$ cat src/rtl/dmmu.sv
`default_nettype none
// ============================================================================
// Module   : dmmu
// Summary  : Segmented data MMU with a direct-mapped one-word cache and a posted-write buffer.
// Revision : 1.0
// ============================================================================
module dmmu #(
    parameter int LINES      = 16,
    parameter int WBUF_DEPTH = 4
) (
    input  logic        clk,
    input  logic        rst,
    input  logic [31:0] d_addr,
    input  logic [31:0] d_wr_data,
    input  logic        d_rd,
    input  logic        d_wr,
    input  logic [2:0]  d_trd,
    output logic [31:0] d_rd_data,
    output logic        d_miss,
    output logic        d_segfault,
    input  logic        cfg_we,
    input  logic [2:0]  cfg_trd,
    input  logic [31:0] cfg_base,
    input  logic [31:0] cfg_limit,
    output logic        m_req,
    output logic        m_we,
    output logic [31:0] m_addr,
    output logic [31:0] m_wr_data,
    input  logic        m_ack,
    input  logic [31:0] m_rd_data
);
    localparam int IDX_W = $clog2(LINES);
    localparam int TAG_W = 30 - IDX_W;
    localparam int PTR_W = (WBUF_DEPTH > 1) ? $clog2(WBUF_DEPTH) : 1;
    localparam int CNT_W = $clog2(WBUF_DEPTH + 1);

    localparam logic [1:0] S_IDLE   = 2'd0;
    localparam logic [1:0] S_DRAIN  = 2'd1;
    localparam logic [1:0] S_REFILL = 2'd2;

    logic [31:0]      r_base  [8];
    logic [31:0]      r_limit [8];
    logic [LINES-1:0] r_valid;
    logic [TAG_W-1:0] r_tag   [LINES];
    logic [31:0]      r_data  [LINES];
    logic [31:0]      r_wb_addr [WBUF_DEPTH];
    logic [31:0]      r_wb_data [WBUF_DEPTH];
    logic [PTR_W-1:0] r_head, r_tail;
    logic [CNT_W-1:0] r_count;
    logic [1:0]       r_state, w_next;
    logic [31:0]      r_miss_pa, r_rd_data;

    logic [31:0]      w_pa;
    logic [IDX_W-1:0] w_idx, w_miss_idx;
    logic [TAG_W-1:0] w_tag;
    logic w_access, w_segfault, w_hit, w_full, w_empty;
    logic w_ack, w_deq, w_refill_done, w_idle_ok, w_rd_hit, w_rd_miss, w_enq;

    function automatic logic [PTR_W-1:0] f_inc(input logic [PTR_W-1:0] p);
        return (p == PTR_W'(WBUF_DEPTH - 1)) ? '0 : p + 1'b1;
    endfunction

    assign w_pa       = r_base[d_trd] + d_addr;
    assign w_idx      = w_pa[IDX_W+1:2];
    assign w_tag      = w_pa[31:IDX_W+2];
    assign w_miss_idx = r_miss_pa[IDX_W+1:2];
    assign w_access   = d_rd | d_wr;
    assign w_segfault = w_access && ((d_addr >= r_limit[d_trd]) || (d_addr[1:0] != 2'b00) || (d_rd && d_wr));
    assign w_hit      = r_valid[w_idx] && (r_tag[w_idx] == w_tag);
    assign w_full     = (r_count == CNT_W'(WBUF_DEPTH));
    assign w_empty    = (r_count == '0);

    // Acks are only meaningful while a transaction is outstanding.
    assign w_ack         = m_ack && m_req;
    assign w_deq         = w_ack && (r_state != S_REFILL);
    assign w_refill_done = w_ack && (r_state == S_REFILL);
    assign w_idle_ok     = (r_state == S_IDLE) && !w_segfault;
    assign w_rd_hit      = w_idle_ok && d_rd && w_hit;
    assign w_rd_miss     = w_idle_ok && d_rd && !w_hit;
    assign w_enq         = w_idle_ok && d_wr && !w_full;
    assign d_segfault    = w_segfault;
    assign d_rd_data     = r_rd_data;

    always_ff @(posedge clk) begin
        if (rst) begin
            for (int i = 0; i < 8; i++) begin
                r_base[i]  <= '0;
                r_limit[i] <= (i == 0) ? 32'hFFFF_FFFF : 32'h0;
            end
        end else if (cfg_we) begin
            r_base[cfg_trd]  <= cfg_base;
            r_limit[cfg_trd] <= cfg_limit;
        end
    end

    always_ff @(posedge clk) begin
        if (rst) r_state <= S_IDLE;
        else     r_state <= w_next;
    end

    always_comb begin
        w_next = r_state;
        case (r_state)
            S_IDLE:   if (w_rd_miss) w_next = w_empty ? S_REFILL : S_DRAIN;
            S_DRAIN:  if (w_empty || (w_deq && r_count == CNT_W'(1))) w_next = S_REFILL;
            S_REFILL: if (w_refill_done) w_next = S_IDLE;
            default:  w_next = S_IDLE;
        endcase
    end

    always_comb begin
        m_req     = 1'b0;
        m_we      = 1'b0;
        m_addr    = r_wb_addr[r_head];
        m_wr_data = r_wb_data[r_head];
        d_miss    = 1'b0;
        case (r_state)
            S_IDLE: begin
                m_req  = !w_empty;
                m_we   = !w_empty;
                d_miss = w_access && !w_segfault && ((d_rd && !w_hit) || (d_wr && w_full));
            end
            S_DRAIN: begin
                m_req  = !w_empty;
                m_we   = !w_empty;
                d_miss = w_access && !w_segfault;
            end
            S_REFILL: begin
                m_req  = 1'b1;
                m_addr = r_miss_pa;
                d_miss = w_access && !w_segfault;
            end
            default: ;
        endcase
    end

    always_ff @(posedge clk) begin
        if (rst) begin
            r_head  <= '0;
            r_tail  <= '0;
            r_count <= '0;
        end else begin
            if (w_enq) r_tail <= f_inc(r_tail);
            if (w_deq) r_head <= f_inc(r_head);
            r_count <= r_count + CNT_W'(w_enq) - CNT_W'(w_deq);
        end
    end

    always_ff @(posedge clk) begin
        if (w_enq) begin
            r_wb_addr[r_tail] <= w_pa;
            r_wb_data[r_tail] <= d_wr_data;
        end
    end

    always_ff @(posedge clk) begin
        if (rst)                r_valid <= '0;
        else if (w_refill_done) r_valid[w_miss_idx] <= 1'b1;
    end

    // Write hits keep the cached copy coherent; write misses never allocate.
    always_ff @(posedge clk) begin
        if (w_refill_done) begin
            r_tag[w_miss_idx]  <= r_miss_pa[31:IDX_W+2];
            r_data[w_miss_idx] <= m_rd_data;
        end else if (w_enq && w_hit) begin
            r_data[w_idx] <= d_wr_data;
        end
    end

    always_ff @(posedge clk) begin
        if (rst) begin
            r_rd_data <= '0;
            r_miss_pa <= '0;
        end else begin
            if (w_rd_hit)  r_rd_data <= r_data[w_idx];
            if (w_rd_miss) r_miss_pa <= w_pa;
        end
    end
endmodule
`default_nettype wire

$ cat config.mk
export PLATFORM = asap7
export DESIGN_NAME = dmmu
export DESIGN_NICKNAME = d
export VERILOG_FILES = /design/src/rtl/dmmu.sv
export SDC_FILE = /design/constraint.sdc
export NUM_CORES = 2
export LEC_CHECK = 0
export BUFFER_PORTS_ARGS = -buffer_cell BUFx2_ASAP7_75t_R
export CAP_MARGIN = 20
export CORE_ASPECT_RATIO = 1.2
export CORE_MARGIN = 1.5
export CORE_UTILIZATION = 64
export CORNER = BC
export CTS_BUF_LIST = BUFx8_ASAP7_75t_R
export CTS_CLUSTER_SIZE = 28
export DETAILED_ROUTE_END_ITERATION = 16
export HOLD_SLACK_MARGIN = 8.0
export MAX_ROUTING_LAYER = M5
export PLACE_DENSITY = 0.84
export SYNTH_ARGS = -nofsm -noshare
export SYNTH_HDL_FRONTEND = slang
export SYNTH_SLANG_ARGS = --single-unit
$ cat constraint.sdc
# times in ps, capacitances in fF
create_clock -name clk -period 860 [get_ports clk]
set_input_delay 129 -clock clk [delete_from_list [all_inputs] [get_ports clk]]
set_output_delay 129 -clock clk [all_outputs]
set_load 2 [all_outputs]
==> summary.txt <==
Setup TNS - 0 ps
Io pins - 272
Non-Filler Instances - 10,580
Slew HR - -1.942%
FF/Latch Area - 521.1 sq um
Syn Area/Cell - 0.1305 sq um
Critical path arrival - 726 ps
Failing checks - max-slew violations
Clock Latency Late Sink - 94 ps
Clk pwr share - 28.8%
CP endpoint kind - output pin
H-tree levels - 4
Via count - 103,900
CTS clock-pin slew for the worst setup and hold paths - 13 ps
TritonCTS clock tree - built
Die area - 2413 sq um
Net Sw Power - 2500 uW
Syn Inst Count - 10,430
First-pass GRT wire length - 54,840 um
CTS buffer count - 194
Vias in the first global route - 90,590
Post-synth top area cell - DFFHQNx1
Max Freq - 1.170 GHz
Sequential share of power - 43.7%
Clock skew - 9.439 ps
Worst-path cell chain - BUFx2 > NOR2x1 > OA211x2 > AOI21x1 > AO21x1 > FAx1 > XNOR2x2 > OR3x2 > BUFx6f > AND3x1 > OR4x1 > AO33x2 > AO221x1 > XNOR2x1 > AOI21x1 > AND5x1 > AND5x1 > NAND2x1 > AO221x1 > OA211x2 > BUFx2
Primary FF master, synth - DFFHQNx1
Seq/Total Area, Yosys - 38.29%
PD cells - 6046 nW/um^2
Mapped Nets - 10,600
Post-route ant nets - 0
Data required, critical path - 731 ps
CTS Root Cell - BUFx8
Final hold slack - 35.57 ps
Final hold violation count - 0
RD Place Congestion - 0.7181
Unrepaired setup endpoints after global routing - no
Util after Layout - 65.33%
Ranking of synthesized cells by area - DFFHQNx1, AND3x1, BUFx2
Initial Util - 64.42%
Hold Crit Class - reg -> reg
Drc violations - 0
Crit path max-delay cell type - AND5x1
Fillers - 9,844
Dpl cells - 10,250
DP Wirelength - 23,750 um
IO Port Bufs - 271
Combinational share of power - 27.5%
Net Sw Frac - 29.96%
Post-synthesis register bit count - 1,787
Max VDD drop - 2.737 mV
Startpoint types - primary input
Final Setup Violations - 0
Drt wl/cell - 3.606 um
Top cells by count, synth - DFFHQNx1, BUFx2, INVx1
Core Area - 2113 sq um
Rows - 186
Worst-Margin Slew - 326.2 ps
Yosys warnings - 1
Top-count cell post-synth - DFFHQNx1
Cell-internal power - 5845 uW
Area Growth Syn to Fin - 1.424%
Multi-input logic area - 717.2 sq um
Clock buffer depth - 3
Clock sink count - 1,787
Largest fanout on the critical path - 93
Die height - 53.51 um
Total power - 8345 uW
Final #Nets - 10,160
Status - complete, but fails checks
First-pass DRT Iterations - 5
Synth Cell Area - 1361 sq um
Largest net degree at the start of global routing - 129
Tcrit/Tclk final - 99.40%
Count of cell types in the netlist - 50
Slew Limit Fails - 20
Leakage - 0.9346 uW
Max cap viols - 0
CP Class - in -> out
Worst path max stage delay - 43 ps
Fraction of layout cells with a size suffix above 1 - 30.79%
Die X - 45.09 um
Ant diodes - 0
Grt ovf - 0
Post-synth ARST share - 0%
Gr usage total - 23.54%
Fin crit period - 854.8 ps
Initial DRC count - 3,222
Drt via density - 9.825
Top-area cell type share of the netlist area - 38.29%
DRT Wirelength - 38,150 um
==> sequential cells by signal (all words and copies together) (netlist names), named ones only <==
signal and count:
r_head 2, r_count 3, r_miss_pa 32, r_wb_addr 128, r_data 512, r_valid 16
r_base 256, d_rd_data 32, r_wb_data 128, r_tag 416, r_limit 256, r_state 2
r_tail 2
==> worst paths after layout <==
kind | start | to | slack [ps] | cells after the start
worst max-delay path | d_trd[2] | d_miss | 5 | 21
worst min-delay path | r_data[9][6] | r_data[9][6] | 36 | 1
worst max register to register | r_base[2][0] | r_data[5][15] | 138 | 21
worst min register to register | r_data[9][6] | r_data[9][6] | 36 | 1
==> area by class of cell <==
cell class	instances	area share, %
flip-flops and latches	1787	37.76
well taps	466	0.9845
repair buffers	466	3.056
clock inverters	97	0.4236
inverters	905	2.873
multi-input cells	6627	51.96
clock buffers	232	2.941
==> placed cells by master, fill, tap and decap left out, drive strengths merged, types with 3 or more instances in the layout <==
| cell type | count |
|---|---|
| AND3 | 882 |
| OA33 | 21 |
| NOR2 | 130 |
| AO221 | 154 |
| OR2 | 253 |
| AND5 | 8 |
| OR4 | 45 |
| OA21 | 705 |
| AND4 | 52 |
| AO31 | 9 |
| NOR3 | 20 |
| AO22 | 10 |
| DFFHQN | 1787 |
| AO211 | 5 |
| OA222 | 341 |
| AOI22 | 10 |
| BUF | 698 |
| OR3 | 385 |
| OR5 | 4 |
| OA211 | 577 |
| OAI21 | 451 |
| NAND3 | 10 |
| AO32 | 24 |
| AND2 | 272 |
| CKINVDC | 3 |
| NAND2 | 811 |
| AOI221 | 120 |
| INV | 999 |
| AO33 | 35 |
| AO21 | 571 |
| XOR2 | 35 |
| MAJ | 37 |
| AOI211 | 88 |
| AOI21 | 495 |
| XNOR2 | 60 |
==> worst max-delay path: cells and delay by family <==
family,cells,cell delay (ps)
AOI/OAI and AO/OA,8,200
and+or+nand+nor,7,199
buffers and inverters,3,64
xor gates and xnor gates,2,50
adders and majority gates,1,28
==> routing by layer <==
layer	up-vias	global-route usage (%)	wire, um	part of all wire [%]
M2	55530	37.17	10440	27
M7	-	-	0	0
M6	0	-	0	0
M5	0	5.255	1932	5.1
M1	36170	-	-	-
M4	1525	5.425	6375	17
M3	10720	39.81	19400	51
==> kinds of logic after synthesis <==
logic type	share of synthesized area, %
AO/OA/AOI/OAI	32.30
buffers and inverters	9.117
flip-flops	38.29
XOR/XNOR	1.124
adder cells (fa/ha/maj)	0.3868
AND/OR/NAND/NOR	18.78
==> metrics by stage <==
stage | worst slack (ps) | area (sq um)
4_1_cts | 25.57 | 1380
3_5_place_dp | 26.00 | 1333
5_1_grt | 1.397 | 1380
3_3_place_gp | 33.21 | 1332
2_1_floorplan | 114.0 | 1361
6_report | 5.199 | 1380
==> power by group through the flow <==
stage,combinational (uW),sequential [uW],clock [uW]
floorplan,1870,3720,0
global placement,2220,3750,0
detailed placement,2240,3750,0
CTS,2250,3650,2370
global route,2350,3660,2470
finish,2300,3650,2400
==> repair_timing <==
action | in CTS | in global routing
resized for setup | 0 | 3
hold buffers | 0 | 0
setup buffers | 0 | 3
setup endpoints to repair | 0 | 1
Power figures use the tool's default switching activity.
